`src/rtl/pet2001_key_scheduler.sv`:
```
// pet2001_key_scheduler: buffers UART bytes in a small FIFO and releases
// them to the keystroke converter with a minimum spacing between strobes.
// The spacing is longer after a carriage return.
module pet2001_key_scheduler #(
  parameter int unsigned FIFO_AW        = 6,
  parameter int unsigned PACE_CYCLES    = 2500000,
  parameter int unsigned CR_PACE_CYCLES = 10000000,
  parameter int unsigned CNT_W          = 24
) (
  input  logic               clk,
  input  logic               reset,
  input  logic [7:0]         uart_data,
  input  logic               uart_strobe,
  input  logic               pause,
  input  logic               clr_overflow,
  output logic [7:0]         key_data,
  output logic               key_strobe,
  output logic [FIFO_AW:0]   fifo_count,
  output logic               overflow,
  output logic               busy
);

  localparam int unsigned DEPTH = 2 ** FIFO_AW;

  typedef enum logic {
    IDLE,
    WAIT
  } state_t;

  state_t             state, state_next;
  logic [CNT_W-1:0]   cnt, cnt_next;
  logic [7:0]         mem [DEPTH];
  logic [FIFO_AW-1:0] wr_ptr, rd_ptr;
  logic [7:0]         head;
  logic               full, empty, do_push, do_pop;

  // Full is judged on the pre-edge count, so a same-edge pop never frees
  // space for the incoming byte.
  assign full    = (fifo_count == (FIFO_AW + 1)'(DEPTH));
  assign empty   = (fifo_count == '0);
  assign do_push = uart_strobe && !full;
  assign head    = mem[rd_ptr];
  assign busy    = (state != IDLE) || !empty;

  // Next-state and pacing counter; the counter is preloaded with
  // interval-2 so that the issue edge plus the final IDLE edge make up
  // the full interval.
  always_comb begin
    state_next = state;
    cnt_next   = cnt;
    do_pop     = 1'b0;
    case (state)
      IDLE: begin
        if (!pause && !empty) begin
          do_pop     = 1'b1;
          state_next = WAIT;
          cnt_next   = (head == 8'h0D) ? CNT_W'(CR_PACE_CYCLES - 2)
                                       : CNT_W'(PACE_CYCLES - 2);
        end
      end
      WAIT: begin
        if (!pause) begin
          if (cnt == '0) begin
            state_next = IDLE;
          end else begin
            cnt_next = cnt - CNT_W'(1);
          end
        end
      end
      default: state_next = IDLE;
    endcase
  end

  always_ff @(posedge clk or posedge reset) begin
    if (reset) begin
      state <= IDLE;
      cnt   <= '0;
    end else begin
      state <= state_next;
      cnt   <= cnt_next;
    end
  end

  always_ff @(posedge clk or posedge reset) begin
    if (reset) begin
      key_data   <= '0;
      key_strobe <= 1'b0;
    end else begin
      key_strobe <= do_pop;
      if (do_pop) begin
        key_data <= head;
      end
    end
  end

  always_ff @(posedge clk or posedge reset) begin
    if (reset) begin
      wr_ptr     <= '0;
      rd_ptr     <= '0;
      fifo_count <= '0;
      overflow   <= 1'b0;
    end else begin
      if (do_push) begin
        wr_ptr <= wr_ptr + FIFO_AW'(1);
      end
      if (do_pop) begin
        rd_ptr <= rd_ptr + FIFO_AW'(1);
      end
      case ({do_push, do_pop})
        2'b10:   fifo_count <= fifo_count + (FIFO_AW + 1)'(1);
        2'b01:   fifo_count <= fifo_count - (FIFO_AW + 1)'(1);
        default: fifo_count <= fifo_count;
      endcase
      if (uart_strobe && full) begin
        overflow <= 1'b1;
      end else if (clr_overflow) begin
        overflow <= 1'b0;
      end
    end
  end

  always_ff @(posedge clk) begin
    if (do_push) begin
      mem[wr_ptr] <= uart_data;
    end
  end

endmodule

```
`config.mk`:
```
export PLATFORM = asap7
export DESIGN_NAME = pet2001_key_scheduler
export DESIGN_NICKNAME = d
export VERILOG_FILES = /design/src/rtl/pet2001_key_scheduler.sv
export SDC_FILE = /design/constraint.sdc
export NUM_CORES = 1
export LEC_CHECK = 0
export CAP_MARGIN = 10
export CORE_ASPECT_RATIO = 0.8
export CORE_MARGIN = 1.5
export CORE_UTILIZATION = 60
export CORNER = BC
export CTS_CLUSTER_SIZE = 40
export DETAILED_ROUTE_END_ITERATION = 10
export DONT_BUFFER_PORTS = 1
export GPL_TIMING_DRIVEN = 0
export PLACE_DENSITY_LB_ADDON = 0.15
export SLEW_MARGIN = 20
export SYNTH_ARGS = -nofsm -noshare
export SYNTH_HDL_FRONTEND = slang
export SYNTH_SLANG_ARGS = --single-unit
```
`constraint.sdc`:
```
# times in ps, capacitances in fF
create_clock -name clk -period 770 [get_ports clk]
set_clock_uncertainty 10 [all_clocks]
set_input_delay 154 -clock clk [delete_from_list [all_inputs] [get_ports clk]]
set_output_delay 154 -clock clk [all_outputs]
set_load 2 [all_outputs]
```
==> flow_summary.ini, run 1 <==
[die]
pin_count = 31
floorplan.rows = 84
chip_width_um = 31.55
initial_core_util_pct = 60.52
core-area_um2 = 646.7
floorplan.die_area_um2 = 815.4
die_y_um = 25.84

[place]
placed_area_um2 = 400.1
routabilityCongestion = 0.7167
place.detailed.hpwl_um = 8613
portBuffers = 0
post_place_worst_slack_ps = 380.8

[critical_path]
worstPathCellList = BUFx3 -> INVx2 -> AND2x2 -> BUFx2 -> AO222x2 -> OA21x2 -> AO32x1 -> AO32x1 -> OR5x1 -> AND2x2 -> AO221x1
timing.critical_path.arrival_ps = 459
category_of_the_most_critical_setup_path = flop to flop
endpoint_kind = flop
timing.critical_path.fanout_max = 10
worst_ep_required_time_ps = 832
stage_delay_of_the_slowest_cell_on_the_critical_path_ps = 44
timing.critical_path.buf_inv = 3
critical-path-top-delay-family = compound AO/OA/AOI/OAI gates
start_kind = flop
crit_path_top_delay_cell = OR5x1

[drt]
drt-pass1-iter-count = 4
detail_route.wirelength_um = 12310
postRouteAntennaNets = 0
route.detailed.wl_per_inst_um = 3.713
wl_m2_um = 3846
drc_errors = 0
detail_route_m4_wl_um = 2436
route.detailed.vias_per_inst = 8.991
dr_total_vias = 29795
dr_wl_m3_um = 5459
drt_iter0_drc = 974

[synthesis]
dominantRegCellSynth = DFFHQNx1
synth.yosys.seq_area_share_pct = 43.38
synthCells = 3001
synthesis.area_um2 = 391.3
synth.area.top_cells = DFFHQNx1 38%, AO21x1 10%, NAND2x1 8.7%
yosys.area.top_type = DFFHQNx1
syn_avg_cell_area_um2 = 0.1304
ys_async_sr_fraction_pct = 9.541
synth_commonest_cells = 512 x DFFHQNx1, 463 x AO21x1, 389 x NAND2x1, 275 x NOR2x1, 273 x OA21x2
yosysMostFrequentCell = DFFHQNx1
yosys_warnings = 1
yosysTopAreaCellShare_pct = 38.15
synth_cell_type_count = 49
synth.ff_latch_count = 566

[sta]
worst_pin_slew_ps = 115.0
achievable-frequency_mhz = 2524
layout_min_cycle_time_ps = 396.2
crit_path_setup_slack_layout_ps = 373.8
setup_failing_eps_final = 0
whs_ps = 26.38
max_slew_headroom_pct = 64.07
rsz_0062_raised_after_global_routing = false
report.final.hold_viol_count = 0
finalMaxSlewViolations = 0
totalNegativeSetupSlack_ps = 0
min_period_over_period_pct = 51.46

[outcome]
status = finished clean

[global_route]
grt_start_max_net_pins = 32
groute.usage.overall_pct = 17.39
global_route_wire_length_before_repair_um = 16840
grt_pass1_vias = 25022
grt_overflow = 0

[final_layout]
multi_input_area_um2 = 195.8
final-seq-area_um2 = 169.8
antenna_cells_inserted = 0
layout.nets = 3099
final.fill_count = 3339
area_growth_syn_to_layout_pct = 5.275
final_layout_size_suffix_gt1_share_pct = 30.68
finalInstanceArea_um2 = 412.0

[pwr]
power_per_cell_area_nw_per_um2 = 11430
power_frac_comb_pct = 35.9
total_power_mw = 4.710
internal-power_mw = 3.227
p_seq_share_pct = 47.0
cellLeakagePower_nw = 266.6
vdd_ir_drop_max_uv = 3868
switching_share_pct = 31.48
power_switching_mw = 1.483
power.share.clock_pct = 17.2

[clocking]
cts_sinks = 566
cts_setup_buffers = 0
cts_root_buffer = BUFx8
cts-buffers-inserted = 28
cts_hold_buf = 0
clock_path_buffers = 3
tritoncts_clock_tree = done
ctsHtreeMaxLevel = 1
cts_resized = 0
clock_transition_time_at_the_flip_flop_clock_pins_of_the_worst_setup_and_hold_paths_ps = 16
clkLatencyLatePin_ps = 81

[flow_run]
cap_viol_max_count = 0

[hold_path]
min-delay-path-class = flop to flop
[final cells by class]
cell class,instances,area share [%]
Buffer,253,4.739
Clock buffer,44,2.750
Clock inverter,4,0.1239
Inverter,141,1.518
Multi-Input combinational cell,2040,47.52
Sequential cell,566,41.21
Tap cell,211,1.493
Tie cell,54,0.5733
Timing Repair Buffer,1,0.07786
[stage by stage]
stage,utilization (%),std cells
6_report,63.71,3314
5_1_grt,63.71,3314
4_1_cts,63.71,3314
3_5_place_dp,61.88,3266
3_3_place_gp,61.83,3265
2_1_floorplan,-,3054
[sequential cells by signal, indices dropped and copies added (netlist names)]
register,flops
state,1
rd_ptr,6
overflow,1
mem,512
cnt,24
key_data,8
wr_ptr,6
fifo_count,7
key_strobe,1
[cell usage in the layout, fill, tap and decap left out, drive strengths merged, types with 2 or more instances in the layout]
cell	netlist	layout
AND2	201	201
AND3	61	61
AND4	14	14
AND5	4	4
AO21	463	463
AO22	41	41
AO221	9	9
AO222	11	11
AO32	7	7
AO33	7	7
AOI21	14	14
AOI211	7	7
AOI22	12	12
BUF	253	298
DFFASRHQN	54	54
DFFHQN	512	512
INV	141	144
NAND2	389	389
NAND3	5	5
NOR2	275	275
NOR3	3	3
OA21	273	273
OA211	91	91
OA22	3	3
OA31	2	2
OA33	6	6
OAI21	19	19
OAI22	4	4
OR2	21	21
OR3	53	53
OR4	18	18
OR5	5	5
TIEHI	1	54
XNOR2	18	18
[cell families after synthesis]
kind of cell / share of synthesized area, %
XOR/XNOR: 0.7787
AND/OR/NAND/NOR: 23.88
buffers and inverters: 6.583
flip-flops: 43.38
adder cells (fa/ha/maj): 0.05216
other: 0.01118
AO/OA/AOI/OAI: 25.32
[layer usage]
| layer | GRT usage (%) | up-vias | share of wire, % |
|---|---|---|---|
| M7 | 0.1570 | - | 0.098 |
| M6 | 0.7373 | 6 | 1.1 |
| M5 | 3.433 | 71 | 3.4 |
| M4 | 9.471 | 415 | 20 |
| M3 | 32.96 | 3065 | 44 |
| M2 | 39.11 | 16052 | 31 |
| M1 | - | 10186 | - |
[worst reg2reg max path, stage by stage (launching register included)]
cell and delay, ps:
DFFASRHQNx1 41, BUFx3 21, INVx2 20, AND2x2 38, BUFx2 44, AO222x2 45
OA21x2 18, AO32x1 30, AO32x1 28, OR5x1 44, AND2x2 27, AO221x1 24
[worst paths after layout]
check	start	end	slack (ps)	cells past startpoint
setup / recovery	rd_ptr[1]	cnt[17]	374	11
hold / removal	mem[9][6]	mem[9][6]	26	1
setup reg to reg	rd_ptr[1]	cnt[17]	374	11
hold reg to reg	mem[9][6]	mem[9][6]	26	1
max in group asynchronous	reset	fifo_count[3]	604	2
min in group asynchronous	reset	cnt[10]	74	1
[power by group through the flow]
stage | logic [mW] | clock network, mW | registers [mW]
finish | 1.69 | 0.808 | 2.21
floorplan | 1.43 | 0 | 2.22
detailed placement | 1.65 | 0 | 2.25
global placement | 1.63 | 0 | 2.24
global route | 1.73 | 0.827 | 2.23
CTS | 1.66 | 0.799 | 2.21
(Power assumes the default switching activity.)
==> run 2, diff against run 1 <==
--- a/config.mk
+++ b/config.mk
@@ -5,10 +5,11 @@
 export SDC_FILE = /design/constraint.sdc
 export NUM_CORES = 1
 export LEC_CHECK = 0
+export ABC_AREA = 1
 export CAP_MARGIN = 10
 export CORE_ASPECT_RATIO = 0.8
 export CORE_MARGIN = 1.5
-export CORE_UTILIZATION = 60
+export CORE_UTILIZATION = 58
 export CORNER = BC
 export CTS_CLUSTER_SIZE = 40
 export DETAILED_ROUTE_END_ITERATION = 10
==> constraint.sdc (replaced) <==
# times in ps, capacitances in fF
create_clock -name clk -period 360 [get_ports clk]
set_clock_uncertainty 10 [all_clocks]
set_input_delay 72 -clock clk [delete_from_list [all_inputs] [get_ports clk]]
set_output_delay 72 -clock clk [all_outputs]
set_load 2 [all_outputs]
==> flow_summary.ini, run 2 <==
[die]
core-area_um2 = 814.1
initial_core_util_pct = 58.81
pin_count = 31
floorplan.die_area_um2 = 1008
floorplan.rows = 94
die_y_um = 28.70
chip_width_um = 35.12

[clocking]
cts_setup_buffers = 0
cts-buffers-inserted = 28
cts_root_buffer = BUFx8
ctsHtreeMaxLevel = 1
clock_path_buffers = 3
clkLatencyLatePin_ps = 87
clock_transition_time_at_the_flip_flop_clock_pins_of_the_worst_setup_and_hold_paths_ps = 18
cts_sinks = 566
tritoncts_clock_tree = done

[critical_path]
worst_r2r_startpoint = rd_ptr[0]
stage_delay_of_the_slowest_cell_on_the_critical_path_ps = 41
critical-path-top-delay-family = compound AO/OA/AOI/OAI gates
category_of_the_most_critical_setup_path = flop to flop
cpMostUsedCell = OAI21x1
crit_path_top_delay_cell = DFFASRHQNx1
critical_path_cell_count = 14
startpoint = rd_ptr[0]
setup.reg_to_reg.worst_slack_ps = -3
timing.critical_path.arrival_ps = 419
worst_ep_required_time_ps = 416
endpoint_kind = flop
timing.critical_path.fanout_max = 10
start_kind = flop
crit_path_end = cnt[21]
worst_r2r_endpoint = cnt[21]
rr_worst_depth = 14
worstPathCellList = BUFx3 -> NOR2x2 -> BUFx4f -> AOI21x1 -> OAI21x1 -> OAI21x1 -> NOR2x1 -> OAI21x1 -> OAI22x1 -> NAND2x1 -> NOR2x1 -> NAND2x2 -> AOI21x1 -> OAI21x1
timing.critical_path.buf_inv = 2

[final_layout]
max_flop_register = mem
largest_register_ffs = 512
final_layout_size_suffix_gt1_share_pct = 16.53
reg.largest.list = mem x512, cnt x24, key_data x8
antenna_cells_inserted = 0
multi_input_area_um2 = 266.6
layout.nets = 4077
post-route-util_pct = 61.86
final.fill_count = 4578
layout_commonest_cell = NOR2x1
final-seq-area_um2 = 169.8
area_growth_syn_to_layout_pct = 5.195
finalInstanceArea_um2 = 503.6
layout_common_cells = 761 x NOR2x1, 512 x DFFHQNx1, 466 x NAND2x1

[drt]
detail_route.wirelength_um = 16870
route.detailed.wl_per_inst_um = 3.905
dr_total_vias = 37696
drc_errors = 0
drt-pass1-iter-count = 6
route.detailed.vias_per_inst = 8.726
postRouteAntennaNets = 0
drt_iter0_drc = 727

[synthesis]
syn_avg_cell_area_um2 = 0.1205
synthCells = 3972
yosys_warnings = 1
synth_cell_type_count = 41
yosysTopAreaCellShare_pct = 31.19
ys_async_sr_fraction_pct = 9.541
synth_commonest_cells = 761 x NOR2x1, 512 x DFFHQNx1, 468 x NAND2x1, 415 x OAI21x1, 383 x INVx1
synth.ff_latch_count = 566
yosysMostFrequentCell = NOR2x1
synth.area.top_cells = DFFHQNx1 31%, NOR2x1 14%, OAI21x1 10%
dominantRegCellSynth = DFFHQNx1
synthesis.area_um2 = 478.7
yosys.area.top_type = DFFHQNx1
synth.yosys.seq_area_share_pct = 35.46

[place]
portBuffers = 0
place.detailed.hpwl_um = 11880
placed_area_um2 = 488.3
routabilityCongestion = 0.7330

[sta]
layout_min_cycle_time_ps = 362.8
achievable-frequency_mhz = 2757
report.final.hold_viol_count = 0
crit_path_setup_slack_layout_ps = -2.766
worst_pin_slew_ps = 124.5
setup_failing_eps_final = 7
max_slew_headroom_pct = 61.09
min_period_over_period_pct = 100.8
whs_ps = 5.883
totalNegativeSetupSlack_ps = -9.753
finalMaxSlewViolations = 0

[global_route]
grt_pass1_vias = 30465
global_route_wire_length_before_repair_um = 22410
groute.usage.overall_pct = 19.42
grt_overflow = 0
grt_start_max_net_pins = 31

[outcome]
violations = setup timing
status = finished with violations

[pwr]
vdd_ir_drop_max_uv = 21950
power_per_cell_area_nw_per_um2 = 32740
cellLeakagePower_nw = 297.3

[hold_path]
min-delay-path-class = primary input to flop

[flow_run]
cap_viol_max_count = 0
-- run 2: cell count changes after synthesis, moves of 19 or more --
cell / delta
BUFx3: +36
AND2x2: -169
OA21x2: -43
AO22x1: -40
OAI21x1: +396
XOR2x2: +19
AOI21x1: +303
OR2x2: -20
NOR2x1: +486
OR3x1: -48
OA211x2: -91
NAND2x1: +79
INVx1: +245
AO21x1: -124
-- run 2: metrics by stage --
| stage | instances | setup WS, ps | power [mW] |
|---|---|---|---|
| 5_1_grt | 4320 | -0.8799 | 16.66 |
| 4_1_cts | 4321 | 0.9944 | 16.13 |
| 3_3_place_gp | 4261 | -10.78 | 14.18 |
| 3_5_place_dp | 4262 | -11.56 | 14.23 |
| 2_1_floorplan | 4025 | 70.01 | 12.43 |
| 6_report | 4320 | -2.766 | 16.49 |
-- run 2: where the power goes --
part	switching, mW	internal [mW]	leakage, nW
registers	0.878	4.18	78.3
logic	6.11	3.34	205
clock network	0.900	1.07	13.9
total	7.89	8.60	297
-- run 2: area by class of cell --
| type | count | area share, % |
|---|---|---|
| well taps | 236 | 1.366 |
| clock inverters | 8 | 0.1969 |
| tie cells | 54 | 0.4690 |
| flip-flops and latches | 566 | 33.71 |
| repair buffers | 9 | 0.1795 |
| inverters | 387 | 3.387 |
| multi-input cells | 2707 | 52.93 |
| plain buffers | 310 | 5.144 |
| clock buffers | 43 | 2.614 |
-- run 2: routing by layer --
layer / vias to the layer above / global-route usage (%) / routed length (um)
M1: 12806 / - / -
M4: 490 / 14.09 / 3612
M6: 0 / 0.8063 / 147
M5: 80 / 3.972 / 582
M3: 3982 / 34.41 / 7087
M7: - / 0 / 0
M2: 20338 / 43.33 / 5439
-- run 2: worst min path at each step --
stage                 end  cells after the start         start  slack (ps)
3_5_place_dp   mem[52][2]                      2    mem[52][2]          34
4_1_cts           cnt[23]                      4         pause           2
6_report          cnt[23]                      4         pause           6
5_1_grt         mem[6][5]                      3  uart_data[5]           3
2_1_floorplan     cnt[10]                      1       cnt[10]          31
3_3_place_gp       cnt[2]                      1        cnt[2]          33
-- run 2: cell families (layout without fill, tap and decap cells) --
logic type	Yosys count	after routing	synth area share, %
buffers and inverters	698	757	8.871
adders and majority gates	1	1	0.04264
AOI/OAI and AO/OA	1322	1322	29.66
DFF	566	566	35.46
other	1	54	0.009136
xor gates and xnor gates	24	24	0.8040
and+or+nand+nor	1360	1360	25.16
-- run 2: what timing repair did --
item,in CTS,in global routing
resized for setup,5,23
endpoints found under the hold margin,30,0
endpoints found under the setup margin,14,14
gates cloned,0,0
pin swaps,0,1
hold buffers,8,0
-- run 2: worst min-delay path: cells and delay by family --
kind	cells	cell delay, ps
buffers and inverters	2	20
AO/OA/AOI/OAI	2	19
==> run 3, diff against run 2 <==
==> constraint.sdc (replaced) <==
# times in ps, capacitances in fF
create_clock -name clk -period 360 [get_ports clk]
set_clock_uncertainty 10 [all_clocks]
set_input_delay 18 -clock clk [delete_from_list [all_inputs] [get_ports clk]]
set_output_delay 18 -clock clk [all_outputs]
set_load 2 [all_outputs]
==> flow_summary.ini, run 3 (same netlist as run 2, synthesis figures left out) <==
[drt]
drt-pass1-iter-count = 4
detail_route_m4_wl_um = 3663
drc_errors = 0
postRouteAntennaNets = 0
detail_route.wirelength_um = 17040
dr_wl_m3_um = 7129
wl_m2_um = 5466
route.detailed.vias_per_inst = 8.669
dr_total_vias = 38047
route.detailed.wl_per_inst_um = 3.883
drt_iter0_drc = 753

[final_layout]
final.fill_count = 4561
multi_input_area_um2 = 266.6
area_growth_syn_to_layout_pct = 6.268
final-seq-area_um2 = 169.8
reg.largest.list = mem x512, cnt x24, key_data x8
finalInstanceArea_um2 = 508.8
finalNonFillerCells = 4389
final_layout_size_suffix_gt1_share_pct = 17.91
largest_register_ffs = 512
layout_common_cells = 761 x NOR2x1, 512 x DFFHQNx1, 466 x NAND2x1
layout_commonest_cell = NOR2x1
layout.nets = 4146
max_flop_register = mem
antenna_cells_inserted = 0

[die]
initial_core_util_pct = 58.81
pin_count = 31
floorplan.rows = 94
chip_width_um = 35.12
die_y_um = 28.70
core-area_um2 = 814.1
floorplan.die_area_um2 = 1008

[pwr]
vdd_ir_drop_max_uv = 22070
power.share.clock_pct = 11.9
total_power_mw = 16.57
switching_share_pct = 47.84
power_per_cell_area_nw_per_um2 = 32560
cellLeakagePower_nw = 300.7
power_switching_mw = 7.926
internal-power_mw = 8.641
p_seq_share_pct = 30.6
power_frac_comb_pct = 57.5

[place]
portBuffers = 0
routabilityCongestion = 0.7330
placed_area_um2 = 488.3
dp_cells = 4262
place.detailed.hpwl_um = 11880

[sta]
achievable-frequency_mhz = 2712
max_slew_headroom_pct = 62.28
setup_failing_eps_final = 13
crit_path_setup_slack_layout_ps = -8.679
finalMaxSlewViolations = 0
whs_ps = 2.751
report.final.hold_viol_count = 0
layout_min_cycle_time_ps = 368.7
worst_pin_slew_ps = 120.7
totalNegativeSetupSlack_ps = -58.43
min_period_over_period_pct = 102.4

[outcome]
violations = setup timing
status = finished with violations

[critical_path]
worst_ep_required_time_ps = 415
startpoint = rd_ptr[1]
start_kind = flop
worst_r2r_startpoint = rd_ptr[1]
rr_worst_depth = 14
category_of_the_most_critical_setup_path = flop to flop
timing.critical_path.fanout_max = 10
timing.critical_path.arrival_ps = 424
endpoint_kind = flop

[clocking]
clock_path_buffers = 3
clock_transition_time_at_the_flip_flop_clock_pins_of_the_worst_setup_and_hold_paths_ps = 16
ctsHtreeMaxLevel = 1
tritoncts_clock_tree = done
cts_root_buffer = BUFx8
cts_sinks = 566
clkLatencyLatePin_ps = 85
cts-buffers-inserted = 28

[global_route]
groute.usage.overall_pct = 19.57
global_route_wire_length_before_repair_um = 22600
grt_pass1_vias = 30787
grt_overflow = 0
grt_start_max_net_pins = 31

[hold_path]
hold_path_cells = 5
min-delay-path-class = primary input to flop
hp-start = uart_data[0]

[flow_run]
cap_viol_max_count = 0
[run 3: critical path: stages (launching register included)]
cell and delay (ps):
DFFASRHQNx1 39, BUFx2 19, INVx1 19, BUFx4f 27, BUFx4f 32, AOI211x1 15
OAI21x1 16, NOR2x1 19, OAI21x1 23, OAI22x1 24, NAND2x1 17, NOR2x1 14
NAND2x2 22, AOI21x1 12, OAI21x1 12
[run 3: what timing repair did]
| action | CTS | global route |
|---|---|---|
| setup endpoints to repair | 14 | 14 |
| hold buffers | 72 | 0 |
| setup buffers | 0 | 4 |
| endpoints found under the hold margin | 519 | 0 |
| pin swaps | 0 | 1 |
| gates resized for setup | 5 | 23 |
[run 3: area by class of cell]
cell class | instances | share of cell area (%)
Clock inverter | 8 | 0.1949
Buffer | 311 | 5.104
Tie cell | 54 | 0.4643
Multi-Input combinational cell | 2707 | 52.40
Sequential cell | 566 | 33.37
Clock buffer | 43 | 2.588
Inverter | 387 | 3.353
Timing Repair Buffer | 77 | 1.175
Tap cell | 236 | 1.353
[run 3: per-stage QoR]
step | worst slack, ps | utilization, %
after global routing | -0.8207 | 62.49
after floorplan | 70.01 | -
after global placement | -10.78 | 59.94
after detailed placement | -11.56 | 59.98
after CTS | 0.9944 | 62.38
final | -8.679 | 62.49
[run 3: power by group through the flow]
stage	Sequential [mW]	Clock (mW)	Combinational, mW
2_1_floorplan	5.03	0	7.40
3_3_place_gp	5.14	0	9.04
3_5_place_dp	5.14	0	9.10
4_1_cts	5.05	1.95	9.16
5_1_grt	5.10	2.02	9.60
6_report	5.06	1.97	9.53
[run 3: layer usage]
metal  global-route usage [%]  share of wire (%)
M6                     0.7153               0.83
M4                      14.26                 21
M2                      43.46                 32
M3                      34.74                 42
M7                          0              0.035
M5                      4.137                3.7
[run 3: worst paths after layout]
| path | slack [ps] | to |
|---|---|---|
| max | -9 | cnt[21] |
| max in group asynchronous | 279 | rd_ptr[1] |
| min reg2reg | 34 | mem[52][2] |
| min | 3 | mem[27][0] |
| max reg2reg | -9 | cnt[21] |
| min in group asynchronous | 7 | cnt[13] |
